--- src/rtl/regfile_read_ctrl_if.sv ---
// Issue-side request/response handshake plus array-side wordline, bitline and
// write-snoop signals of the register-file read controller.
interface regfile_read_ctrl_if #(
  parameter int NUM_REGS = 16,
  parameter int ADDR_W   = 4,
  parameter int WIDTH    = 16
);
  logic                req_valid;
  logic                req_ready;
  logic [ADDR_W-1:0]   src1_addr;
  logic [ADDR_W-1:0]   src2_addr;
  logic [NUM_REGS-1:0] rd_en1;
  logic [NUM_REGS-1:0] rd_en2;
  logic [WIDTH-1:0]    bitline1;
  logic [WIDTH-1:0]    bitline2;
  logic                wr_en;
  logic [ADDR_W-1:0]   wr_addr;
  logic [WIDTH-1:0]    wr_data;
  logic                rsp_valid;
  logic                rsp_ready;
  logic [WIDTH-1:0]    src1_data;
  logic [WIDTH-1:0]    src2_data;

  // Controller side
  modport slave (
    input  req_valid, src1_addr, src2_addr, bitline1, bitline2,
           wr_en, wr_addr, wr_data, rsp_ready,
    output req_ready, rd_en1, rd_en2, rsp_valid, src1_data, src2_data
  );

  // Issue logic plus register array side
  modport master (
    output req_valid, src1_addr, src2_addr, bitline1, bitline2,
           wr_en, wr_addr, wr_data, rsp_ready,
    input  req_ready, rd_en1, rd_en2, rsp_valid, src1_data, src2_data
  );
endinterface

--- src/rtl/regfile_read_ctrl.sv ---
// Two-port register-file read controller: IDLE -> DRIVE (one-hot wordlines) -> RESP.
// Optional macro REGFILE_BYPASS_EN forwards a write coincident with DRIVE into the operand.
module regfile_read_ctrl #(
  parameter int NUM_REGS = 16,
  parameter int ADDR_W   = 4,
  parameter int WIDTH    = 16
) (
  input logic                 clk,
  input logic                 rst,
  regfile_read_ctrl_if.slave  bus
);

  typedef enum logic [1:0] {
    IDLE  = 2'd0,
    DRIVE = 2'd1,
    RESP  = 2'd2
  } state_e;

  state_e            state_q, state_d;
  logic [ADDR_W-1:0] addr1_q, addr1_d;
  logic [ADDR_W-1:0] addr2_q, addr2_d;
  logic [WIDTH-1:0]  data1_q, data1_d;
  logic [WIDTH-1:0]  data2_q, data2_d;
  logic              hit1, hit2;

  function automatic logic [NUM_REGS-1:0] onehot(input logic [ADDR_W-1:0] a);
    logic [NUM_REGS-1:0] oh;
    oh = '0;
    for (int i = 0; i < NUM_REGS; i++) begin
      if (int'(a) == i) oh[i] = 1'b1;
    end
    return oh;
  endfunction

  // Register 0 and out-of-range addresses always read as zero.
  function automatic logic [WIDTH-1:0] capture(
    input logic [ADDR_W-1:0] a,
    input logic [WIDTH-1:0]  bl,
    input logic              hit,
    input logic [WIDTH-1:0]  wd
  );
    if (a == '0 || int'(a) >= NUM_REGS) return '0;
    else if (hit)                       return wd;
    else                                return bl;
  endfunction

`ifdef REGFILE_BYPASS_EN
  assign hit1 = bus.wr_en && (bus.wr_addr == addr1_q);
  assign hit2 = bus.wr_en && (bus.wr_addr == addr2_q);
`else
  assign hit1 = 1'b0;
  assign hit2 = 1'b0;
  wire unused_wr_snoop = ^{bus.wr_en, bus.wr_addr, bus.wr_data};
`endif

  always_ff @(posedge clk) begin
    if (!rst) begin
      state_q <= IDLE;
      addr1_q <= '0;
      addr2_q <= '0;
      data1_q <= '0;
      data2_q <= '0;
    end else begin
      state_q <= state_d;
      addr1_q <= addr1_d;
      addr2_q <= addr2_d;
      data1_q <= data1_d;
      data2_q <= data2_d;
    end
  end

  always_comb begin
    state_d = state_q;
    addr1_d = addr1_q;
    addr2_d = addr2_q;
    data1_d = data1_q;
    data2_d = data2_q;
    case (state_q)
      IDLE: begin
        if (bus.req_valid) begin
          addr1_d = bus.src1_addr;
          addr2_d = bus.src2_addr;
          state_d = DRIVE;
        end
      end
      DRIVE: begin
        data1_d = capture(addr1_q, bus.bitline1, hit1, bus.wr_data);
        data2_d = capture(addr2_q, bus.bitline2, hit2, bus.wr_data);
        state_d = RESP;
      end
      RESP: begin
        if (bus.rsp_ready) state_d = IDLE;
      end
      default: state_d = IDLE;
    endcase
  end

  // Outputs depend only on registered state, never on inputs.
  assign bus.req_ready = (state_q == IDLE);
  assign bus.rsp_valid = (state_q == RESP);
  assign bus.rd_en1    = (state_q == DRIVE) ? onehot(addr1_q) : '0;
  assign bus.rd_en2    = (state_q == DRIVE) ? onehot(addr2_q) : '0;
  assign bus.src1_data = data1_q;
  assign bus.src2_data = data2_q;

endmodule

--- src/flat_wrapper.sv ---
// flat-port wrapper written by rule: the top's interface ports become plain ports
module regfile_read_ctrl_flat 
#(
  parameter int NUM_REGS = 16,
  parameter int ADDR_W   = 4,
  parameter int WIDTH    = 16
)
  (clk, rst, bus_req_valid, bus_src1_addr, bus_src2_addr, bus_bitline1, bus_bitline2, bus_wr_en, bus_wr_addr, bus_wr_data, bus_rsp_ready, bus_req_ready, bus_rd_en1, bus_rd_en2, bus_rsp_valid, bus_src1_data, bus_src2_data);
  regfile_read_ctrl_if #(.NUM_REGS(NUM_REGS), .ADDR_W(ADDR_W), .WIDTH(WIDTH)) bus_i ();
  input logic clk;
  input logic rst;
  input wire logic [$bits(bus_i.req_valid)-1:0] bus_req_valid;
  input wire logic [$bits(bus_i.src1_addr)-1:0] bus_src1_addr;
  input wire logic [$bits(bus_i.src2_addr)-1:0] bus_src2_addr;
  input wire logic [$bits(bus_i.bitline1)-1:0] bus_bitline1;
  input wire logic [$bits(bus_i.bitline2)-1:0] bus_bitline2;
  input wire logic [$bits(bus_i.wr_en)-1:0] bus_wr_en;
  input wire logic [$bits(bus_i.wr_addr)-1:0] bus_wr_addr;
  input wire logic [$bits(bus_i.wr_data)-1:0] bus_wr_data;
  input wire logic [$bits(bus_i.rsp_ready)-1:0] bus_rsp_ready;
  output wire logic [$bits(bus_i.req_ready)-1:0] bus_req_ready;
  output wire logic [$bits(bus_i.rd_en1)-1:0] bus_rd_en1;
  output wire logic [$bits(bus_i.rd_en2)-1:0] bus_rd_en2;
  output wire logic [$bits(bus_i.rsp_valid)-1:0] bus_rsp_valid;
  output wire logic [$bits(bus_i.src1_data)-1:0] bus_src1_data;
  output wire logic [$bits(bus_i.src2_data)-1:0] bus_src2_data;
  assign bus_i.req_valid = bus_req_valid;
  assign bus_i.src1_addr = bus_src1_addr;
  assign bus_i.src2_addr = bus_src2_addr;
  assign bus_i.bitline1 = bus_bitline1;
  assign bus_i.bitline2 = bus_bitline2;
  assign bus_i.wr_en = bus_wr_en;
  assign bus_i.wr_addr = bus_wr_addr;
  assign bus_i.wr_data = bus_wr_data;
  assign bus_i.rsp_ready = bus_rsp_ready;
  assign bus_req_ready = bus_i.req_ready;
  assign bus_rd_en1 = bus_i.rd_en1;
  assign bus_rd_en2 = bus_i.rd_en2;
  assign bus_rsp_valid = bus_i.rsp_valid;
  assign bus_src1_data = bus_i.src1_data;
  assign bus_src2_data = bus_i.src2_data;
  regfile_read_ctrl #(.NUM_REGS(NUM_REGS), .ADDR_W(ADDR_W), .WIDTH(WIDTH)) u_core (.clk(clk), .rst(rst), .bus(bus_i));
endmodule
--- config.mk ---
export PLATFORM = asap7
export DESIGN_NAME = regfile_read_ctrl_flat
export DESIGN_NICKNAME = d
export VERILOG_FILES = /design/src/rtl/regfile_read_ctrl_if.sv /design/src/rtl/regfile_read_ctrl.sv /design/src/flat_wrapper.sv
export SDC_FILE = /design/constraint.sdc
export NUM_CORES = 1
export LEC_CHECK = 0
export BUFFER_PORTS_ARGS = -buffer_cell BUFx2_ASAP7_75t_R
export CORE_ASPECT_RATIO = 0.8
export CORE_UTILIZATION = 35
export CORNER = WC
export CTS_CLUSTER_SIZE = 20
export DETAILED_ROUTE_END_ITERATION = 10
export GPL_TIMING_DRIVEN = 1
export PLACE_DENSITY = 0.73
export REMOVE_ABC_BUFFERS = 1
export SYNTH_ARGS = -nofsm -noshare
export SYNTH_HDL_FRONTEND = slang
export SYNTH_SLANG_ARGS = --single-unit
--- constraint.sdc ---
# times in ps, capacitances in fF
create_clock -name clk -period 340 [get_ports clk]
set_input_delay 17 -clock clk [delete_from_list [all_inputs] [get_ports clk]]
set_output_delay 17 -clock clk [all_outputs]
set_load 1 [all_outputs]
==> results.ini, run 1 <==
[sta]
slew_headroom_pct = 27.05
whs_ps = 2.802
worst_slack_ps = -39.74
finalCritPeriodShare_pct = 111.7
setup_viol = 50
report.final.slew_viol_count = 0
hold_viol = 0
fin_crit_ps = 379.7
max_freq_mhz = 2633
clock_skew_ps = 3.957
tightest_slew_ps = 233.5
rsz0062_at_grt = true

[job]
maxCapViolations = 0

[final_layout]
fin_nets = 488
fillers = 477
final_util_pct = 49.50
layout_common_cells = BUFx2, DFFHQNx1, INVx1, BUFx3
insertedDiodeCount = 0
drive_gt1_share_pct = 52.72
area_growth_pct = 36.37
final_common_cell = BUFx2
fin_area_um2 = 47.34
layout.area.seq_um2 = 12.28
multiInputGateArea_um2 = 16.85

[routing]
wirelength_um = 909
drc_errors = 0
drt_iter0_drc = 38
ant_nets = 0
wire_per_inst_um = 1.867
vias = 3169
vias_per_cell = 6.507
dr.pass1.iters = 3

[grt]
grt_pass1_vias = 2967
grt_overflow_total = 0
grtUsagem4_pct = 2.427
m2_usage_pct = 16.48
grt_pass1_wl_um = 1405
track_usage_pct = 7.461
grt-busiest-layer = M2
grt_max_degree = 43
grtUsagem3_pct = 14.23

[critical_path]
crit_chain = INVx3, AND2x6, AND5x1, BUFx3
critPathLaunchType = register
critPathArrivalTime_ps = 363
endpoint_kind = output port
rrSetupSlack_ps = -12
critPathRequiredTime_ps = 323
rr_endpoint = u_core.bus.src1_data[10]$_SDFFE_PN0P_
rr_worst_depth = 5
r2r-start = u_core.state_q[0]$_SDFFE_PN0P_
critPathLaunch = u_core.state_q[0]$_SDFFE_PN0P_
crit_type = register to output port
cpMaxStageDelayCell = DFFHQNx2
cp-endpoint = bus_rd_en2[5]
cp_slowest_stage_delay_ps = 114
crit_fanout = 7

[placed_design]
place_area_um2 = 41.77
gp_congestion = 0.5137
pre_cts_ws_ps = 12.17
place_hpwl_um = 601.1
io_buffers = 109

[power_and_ir_drop]
p_leak_nw = 672.7
ir_worst_vdd_v = 0.003046
p_per_area_nw_per_um2 = 5941

[yosys]
yosysTopAreaCell = DFFHQNx1
synth-seq-area-share_pct = 35.28
synth-seq-cells = 42
netlist_area_um2 = 34.72
yosysUniqueCellTypes = 25
synthCells = 288
synthTopCellsByArea = DFFHQNx1, AND4x1, AO21x1
syn_avg_cell_area_um2 = 0.1205
synth_top_area_share_pct = 35.28
synth_warnings = 1

[worst_hold_path]
hp-class = primary input to register

[cts]
clkSinkCount = 42
clk_pin_slew_ps = 38
cts_tree = done
cts_buffers = 5
cts_root_buf = BUFx4
clock_latency_ps = 80
htree_levels = 2
clockBufferDepth = 2

[status]
run_status = finished, violations left
violations = setup timing

[die]
io_pins = 131
fp.dieW_um = 13.13
dieArea_um2 = 143.3
initial_core_util_pct = 36.30
die_h_um = 10.91
rows = 32
core_area_um2 = 95.64

## synth_stat cells (all sizes together)
cell / n
AND4: 46
INV: 45
DFFHQN: 42
BUF: 41
AO21: 32
OR3: 32
AND5: 11
NAND2: 10
OA211: 8
AND3: 7
NOR2: 6
AND2: 4
OR5: 2
NAND3: 1
OA21: 1
## state kept, by name, summed over array words and instances, names as in the netlist
register              count
u_core.bus.src1_data     16
u_core.bus.src2_data     16
u_core.addr1_q            4
u_core.addr2_q            4
u_core.state_q            2
## cells by family (layout without fill, tap and decap cells)
family	count (synthesis)	count (layout)	synth area share (%)
simple gates	119	121	35.53
flops	42	42	35.28
compound gates	41	41	11.05
buf+inv	86	219	18.14
## what timing repair did
item	in CTS	in global routing
resized for setup	44	12
setup endpoints to repair	34	71
setup buffers	13	3
cloned	2	0
pin swaps	8	8
hold buffers	15	11
hold endpoints to repair	14	11
## layer usage
layer | wire [um] | up-vias | share of wire [%]
M2 | 367 | 1633 | 40
M1 | - | 1267 | -
M5 | 53 | 0 | 5.8
M4 | 67 | 68 | 7.4
M7 | 0 | - | 0
M3 | 421 | 201 | 46
M6 | 0 | 0 | 0
## layout make-up
class,count,area share [%]
inverters,45,4.589
clock inverters,1,0.1540
multi-input cells,162,35.60
flip-flops and latches,42,25.93
repair buffers,167,28.46
clock buffers,6,1.324
well taps,64,3.942
## stage by stage
| stage | std cells | TNS [ps] | total power [mW] |
|---|---|---|---|
| 2_1_floorplan | 247 | -10946 | 0.1840 |
| 3_3_place_gp | 437 | 0 | 0.2098 |
| 3_5_place_dp | 437 | 0 | 0.2108 |
| 4_1_cts | 473 | -1157 | 0.2783 |
| 5_1_grt | 487 | -1733 | 0.2904 |
| 6_report | 487 | -1144 | 0.2812 |
## power by group
part | switching (mW) | total (mW) | internal [mW] | leakage, nW
Clock | 0.0368 | 0.0628 | 0.0260 | 11.2
Combinational | 0.0407 | 0.0868 | 0.0455 | 547
Sequential | 0.00384 | 0.132 | 0.128 | 115
## critical path, delay by kind of cell (launching register included)
family / cells / cell delay (ps)
buffers and inverters: 2 / 59
flip-flops: 1 / 114
AND/OR/NAND/NOR: 2 / 107
## worst min-delay path by stage
stage                                                 endpoint  slack (ps)  cells after the start       startpoint
after floorplan                 u_core.state_q[0]$_SDFFE_PN0P_          20                      1    bus_req_valid
after detailed placement        u_core.state_q[0]$_SDFFE_PN0P_          56                      2    bus_req_valid
after global routing      u_core.bus.src2_data[8]$_SDFFE_PN0P_         0.7                      3  bus_bitline2[8]
after global placement          u_core.state_q[0]$_SDFFE_PN0P_          55                      2    bus_req_valid
after CTS                 u_core.bus.src2_data[7]$_SDFFE_PN0P_         0.2                      3  bus_bitline2[7]
final                     u_core.bus.src2_data[9]$_SDFFE_PN0P_           3                      3  bus_bitline2[9]
Power figures use the tool's default switching activity.
==> run 2, diff against run 1 <==
--- a/config.mk
+++ b/config.mk
@@ -7,13 +7,13 @@
 export LEC_CHECK = 0
 export BUFFER_PORTS_ARGS = -buffer_cell BUFx2_ASAP7_75t_R
 export CORE_ASPECT_RATIO = 0.8
+export CORE_MARGIN = 0.75
 export CORE_UTILIZATION = 35
 export CORNER = WC
 export CTS_CLUSTER_SIZE = 20
 export DETAILED_ROUTE_END_ITERATION = 10
 export GPL_TIMING_DRIVEN = 1
 export PLACE_DENSITY = 0.73
-export REMOVE_ABC_BUFFERS = 1
 export SYNTH_ARGS = -nofsm -noshare
 export SYNTH_HDL_FRONTEND = slang
 export SYNTH_SLANG_ARGS = --single-unit
==> constraint.sdc (replaced) <==
# times in ps, capacitances in fF
create_clock -name clk -period 470 [get_ports clk]
set_input_delay 23.5 -clock clk [delete_from_list [all_inputs] [get_ports clk]]
set_output_delay 23.5 -clock clk [all_outputs]
set_load 1 [all_outputs]
==> results.ini, run 2 (synthesis gave the netlist of run 1 again) <==
[worst_hold_path]
holdPathStages = 3  ; unchanged
hp-class = primary input to register

[routing]
wl_m4_um = 109  ; +63%
dr.pass1.iters = 4  ; +1
drt-m2-wl_um = 319  ; -13%
drt_iter0_drc = 83  ; +120%
wirelength_um = 822  ; -9.6%
ant_nets = 0  ; unchanged
wire_per_inst_um = 1.815  ; -2.8%
vias_per_cell = 6.614  ; +1.6%
vias = 2996  ; -5.5%
dr_wl_m3_um = 360  ; -14%
drc_errors = 0  ; unchanged

[grt]
grt_pass1_wl_um = 1321  ; -6.0%
grt_overflow_total = 0  ; unchanged
grt_pass1_vias = 2945  ; -0.74%
track_usage_pct = 7.525  ; +0.065 points
grt_max_degree = 43  ; unchanged

[critical_path]
cp_slowest_stage_delay_ps = 98  ; -17 ps
crit_fanout = 36  ; +29
critPathLaunch = u_core.state_q[1]$_SDFFE_PN0P_
cpMaxStageDelayCell = DFFHQNx2
rrSetupSlack_ps = 105  ; +116 ps
rr_endpoint = u_core.addr1_q[2]$_SDFFE_PN0P_
critPathArrivalTime_ps = 427  ; +65 ps
rr_worst_depth = 4  ; -1
endpoint_kind = output port
cp-endpoint = bus_rd_en1[2]
r2r-start = u_core.state_q[0]$_SDFFE_PN0P_
critPathRequiredTime_ps = 447  ; +123 ps
critPathLaunchType = register
crit_chain = BUFx5, AND2x4, AND5x1, BUFx2
crit_type = register to output port

[power_and_ir_drop]
p_per_area_nw_per_um2 = 4495  ; -24%
power_uw = 193.3  ; -31%
ir_worst_vdd_v = 0.001947  ; -36%
p_leak_nw = 560.2  ; -17%

[sta]
finalCritPeriodShare_pct = 95.94
slew_headroom_pct = 29.03  ; +2.0 points
max_freq_mhz = 2218
fin_crit_ps = 450.9
report.final.slew_viol_count = 0  ; unchanged
rsz0062_at_grt = false
fin_tns_setup_ps = 0  ; +1144 ps
setup_viol = 0  ; -100%
clock_skew_ps = 5.225  ; +1.269 ps
tightest_slew_ps = 227.1  ; -6.348 ps
hold_viol = 0  ; unchanged

[placed_design]
gp_congestion = 0.5579  ; +8.6%
io_buffers = 109  ; unchanged
place_hpwl_um = 570  ; -5.2%
place_area_um2 = 41.52  ; -0.59%

[final_layout]
fin_area_um2 = 43.01  ; -9.1%
layout_common_cells = BUFx2, DFFHQNx1, INVx1
area_growth_pct = 23.90
insertedDiodeCount = 0  ; unchanged
final_common_cell = BUFx2
fillers = 535  ; +12%
drive_gt1_share_pct = 47.56  ; -5.2 points
fin_nets = 454  ; -7.0%

[cts]
clk_pin_slew_ps = 35  ; -3 ps
clkSinkCount = 42  ; unchanged
clockBufferDepth = 2  ; unchanged
cts_buffers = 5  ; unchanged
cts_root_buf = BUFx4
clock_latency_ps = 81  ; about the same
post-cts-setup-buffers = 0  ; -13
cts_tree = done
htree_levels = 2  ; unchanged

[die]
initial_core_util_pct = 36.12  ; -0.18 points
dieArea_um2 = 131.5  ; -8.2%
core_area_um2 = 96.11  ; +0.49%
fp.dieW_um = 12.63  ; -3.8%
rows = 32  ; unchanged
io_pins = 131  ; unchanged
die_h_um = 10.41  ; -4.6%

[yosys]
syn_nets = 353

[job]
maxCapViolations = 0  ; unchanged

[status]
run_status = complete, no violations

## run 2: how the worst min path moves through the flow
stage	from	endpoint	slack, ps
global placement	bus_req_valid	u_core.state_q[0]$_SDFFE_PN0P_	63
detailed placement	bus_req_valid	u_core.state_q[0]$_SDFFE_PN0P_	63
global route	bus_bitline2[15]	u_core.bus.src2_data[15]$_SDFFE_PN0P_	7
floorplan	bus_req_valid	u_core.state_q[0]$_SDFFE_PN0P_	26
CTS	bus_bitline2[7]	u_core.bus.src2_data[7]$_SDFFE_PN0P_	9
finish	bus_bitline2[7]	u_core.bus.src2_data[7]$_SDFFE_PN0P_	11
## run 2: worst max-delay path, delay by kind of cell, from the launching register on
kind | cells | cell delay (ps)
AND/OR/NAND/NOR | 2 | 138
buffers and inverters | 2 | 105
flip-flops | 1 | 98
## run 2: metal layers
layer  vias up  global-route usage, %  share of wire (%)
M6           0                      0                  0
M4          48                  4.287                 13
M1        1197                      -                  -
M3         223                  13.85                 44
M5           0                  2.433                3.9
M2        1528                  16.40                 39
M7           -                      0                  0
## run 2: repair_timing
| item | CTS | global route |
|---|---|---|
| gates resized for setup | 1 | 2 |
| pin swaps | 0 | 0 |
| setup endpoints to repair | 11 | 11 |
| hold buffers | 11 | 0 |
| hold endpoints to repair | 10 | 0 |
## run 2: power by group
| group | internal (mW) | switching (mW) | leakage [nW] | total, mW |
|---|---|---|---|---|
| Clock | 0.0183 | 0.0252 | 10.1 | 0.0435 |
| Sequential | 0.0925 | 0.00253 | 115 | 0.0951 |
| Combinational | 0.0272 | 0.0271 | 435 | 0.0547 |
## run 2: cell type report
| class | count | area (um2) | share of cell area [%] |
|---|---|---|---|
| inverters | 45 | 2.143 | 4.983 |
| flip-flops and latches | 42 | 12.28 | 28.54 |
| well taps | 64 | 1.866 | 4.339 |
| repair buffers | 135 | 9.900 | 23.02 |
| clock buffers | 7 | 0.6561 | 1.525 |
| multi-input cells | 160 | 16.17 | 37.59 |
## run 2: metrics by stage
step | hold slack, ps | util (%) | cells | worst slack, ps
after detailed placement | 62.89 | 43.20 | 435 | 90.30
after global routing | 6.816 | 44.75 | 453 | 4.070
after floorplan | 26.36 | - | 288 | 152.9
after CTS | 8.888 | 44.74 | 453 | 2.449
after global placement | 62.61 | 43.20 | 435 | 92.43
final | 10.55 | 44.75 | 453 | 19.10
==> run 3, diff against run 2 <==
--- a/config.mk
+++ b/config.mk
@@ -10,6 +10,7 @@
 export CORE_MARGIN = 0.75
 export CORE_UTILIZATION = 35
 export CORNER = WC
+export CTS_BUF_LIST = BUFx4_ASAP7_75t_R BUFx8_ASAP7_75t_R BUFx16f_ASAP7_75t_R
 export CTS_CLUSTER_SIZE = 20
 export DETAILED_ROUTE_END_ITERATION = 10
 export GPL_TIMING_DRIVEN = 1
==> results.ini, run 3 (synthesis gave the netlist of run 1 again) <==
[power_and_ir_drop]
p_per_area_nw_per_um2 = 4558  ; +1.4%
p_switching_uw = 55.08  ; +0.59%
p_leak_nw = 561.6  ; +0.25%
clockPowerShare_pct = 23.7  ; +1.2 points
internal-power_uw = 140.7  ; +1.9%
pwr-share-seq_pct = 48.4  ; -0.8 points
ir_worst_vdd_v = 0.002033  ; +4.4%
power_frac_comb_pct = 27.9  ; -0.4 points
power_uw = 196.3  ; +1.5%
sw_frac_of_total_pct = 28.06  ; -0.26 points

[critical_path]
critPathLaunch = u_core.state_q[1]$_SDFFE_PN0P_
crit_fanout = 36  ; unchanged
critPathArrivalTime_ps = 428  ; about the same
r2r-start = u_core.state_q[0]$_SDFFE_PN0P_
critPathLaunchType = register
endpoint_kind = output port
critPathRequiredTime_ps = 447  ; about the same
crit_type = register to output port
rrSetupSlack_ps = 104  ; about the same

[final_layout]
area_growth_pct = 24.07
final_common_cell = BUFx2
layout_common_cells = BUFx2, DFFHQNx1, INVx1
final_util_pct = 44.81  ; +0.061 points
finalNonFillerCells = 453  ; unchanged
fin_nets = 454  ; unchanged
drive_gt1_share_pct = 47.56  ; unchanged
fin_area_um2 = 43.07  ; +0.14%
insertedDiodeCount = 0  ; unchanged

[placed_design]
place_area_um2 = 41.52  ; unchanged
io_buffers = 109  ; unchanged
pre_cts_ws_ps = 90.30  ; unchanged
gp_congestion = 0.5579  ; unchanged
place_hpwl_um = 570  ; unchanged
dp.cells = 435  ; unchanged

[cts]
cts_buffers = 5  ; unchanged
cts_root_buf = BUFx4
clkSinkCount = 42  ; unchanged
clockBufferDepth = 2  ; unchanged
post-cts-setup-buffers = 0  ; unchanged
clk_pin_slew_ps = 36  ; about the same
htree_levels = 2  ; unchanged
clock_latency_ps = 81  ; about the same
cts_tree = done

[die]
fp.dieW_um = 12.63  ; unchanged
die_h_um = 10.41  ; unchanged
io_pins = 131  ; unchanged
dieArea_um2 = 131.5  ; unchanged
initial_core_util_pct = 36.12  ; unchanged
core_area_um2 = 96.11  ; unchanged
rows = 32  ; unchanged

[sta]
clock_skew_ps = 5.121  ; -0.1042 ps
fin_tns_setup_ps = 0  ; unchanged
hold_viol = 0  ; unchanged
fin_crit_ps = 451.5  ; +0.5665 ps
tightest_slew_ps = 229.5  ; +2.352 ps
max_freq_mhz = 2215  ; -0.13%
finalCritPeriodShare_pct = 96.06  ; +0.12 points
setup_viol = 0  ; unchanged
whs_ps = 10.13  ; -0.4134 ps
worst_slack_ps = 18.53  ; -0.5665 ps
report.final.slew_viol_count = 0  ; unchanged
slew_headroom_pct = 28.29  ; -0.74 points
rsz0062_at_grt = false

[routing]
drc_errors = 0  ; unchanged
dr.pass1.iters = 2  ; -2
vias_per_cell = 6.629  ; +0.23%
ant_nets = 0  ; unchanged
drt_iter0_drc = 93  ; +12%
wire_per_inst_um = 1.819  ; +0.24%
vias = 3003  ; +0.23%
wirelength_um = 824  ; +0.24%

[grt]
grt_pass1_wl_um = 1322  ; about the same
track_usage_pct = 7.542  ; +0.016 points
grt_overflow_total = 0  ; unchanged
grt_max_degree = 43  ; unchanged
grt_pass1_vias = 2945  ; unchanged

[worst_hold_path]
hold_start = bus_bitline2[7]
hp-class = primary input to register

[yosys]
syn_nets = 353  ; unchanged

[job]
maxCapViolations = 0  ; unchanged

[status]
run_status = complete, no violations

==> run 3: final timing paths <==
kind,endpoint,cells after the start
max,bus_rd_en1[2],4
min,u_core.bus.src2_data[7]$_SDFFE_PN0P_,3
min reg2reg,u_core.bus.src1_data[4]$_SDFFE_PN0P_,3
max reg2reg,u_core.addr1_q[2]$_SDFFE_PN0P_,4
==> run 3: what timing repair did <==
action	in CTS	in global routing
hold endpoints to repair	10	0
resized for setup	1	2
hold buffers	11	0
setup endpoints to repair	11	12
cloned	0	0
==> run 3: area by class of cell <==
cell class | instances | area (um2)
Sequential cell | 42 | 12.28
Clock buffer | 7 | 0.7144
Tap cell | 64 | 1.866
Multi-Input combinational cell | 160 | 16.17
Fill cell | 534 | 53.04
Timing Repair Buffer | 135 | 9.900
Inverter | 45 | 2.143
==> run 3: critical path: stages, from the launching register on <==
cell      delay, ps
DFFHQNx2         98
BUFx5            74
AND2x4           68
AND5x1           70
BUFx2            31
==> run 3: layer usage <==
layer,share of wire [%],GRT usage (%),vias up,wire length [um]
M6,0,0,0,0
M1,-,-,1197,-
M2,39,16.35,1543,322
M5,3.9,2.529,0,32
M3,44,13.90,214,362
M4,13,4.287,49,107
M7,0,0,-,0
==> run 3: power groups by stage <==
stage / clock network [mW] / logic (mW) / registers, mW
2_1_floorplan: 0 / 0.0444 / 0.0981
3_3_place_gp: 0 / 0.0531 / 0.0984
3_5_place_dp: 0 / 0.0535 / 0.0984
4_1_cts: 0.0474 / 0.0550 / 0.0951
5_1_grt: 0.0503 / 0.0578 / 0.0954
6_report: 0.0465 / 0.0547 / 0.0951
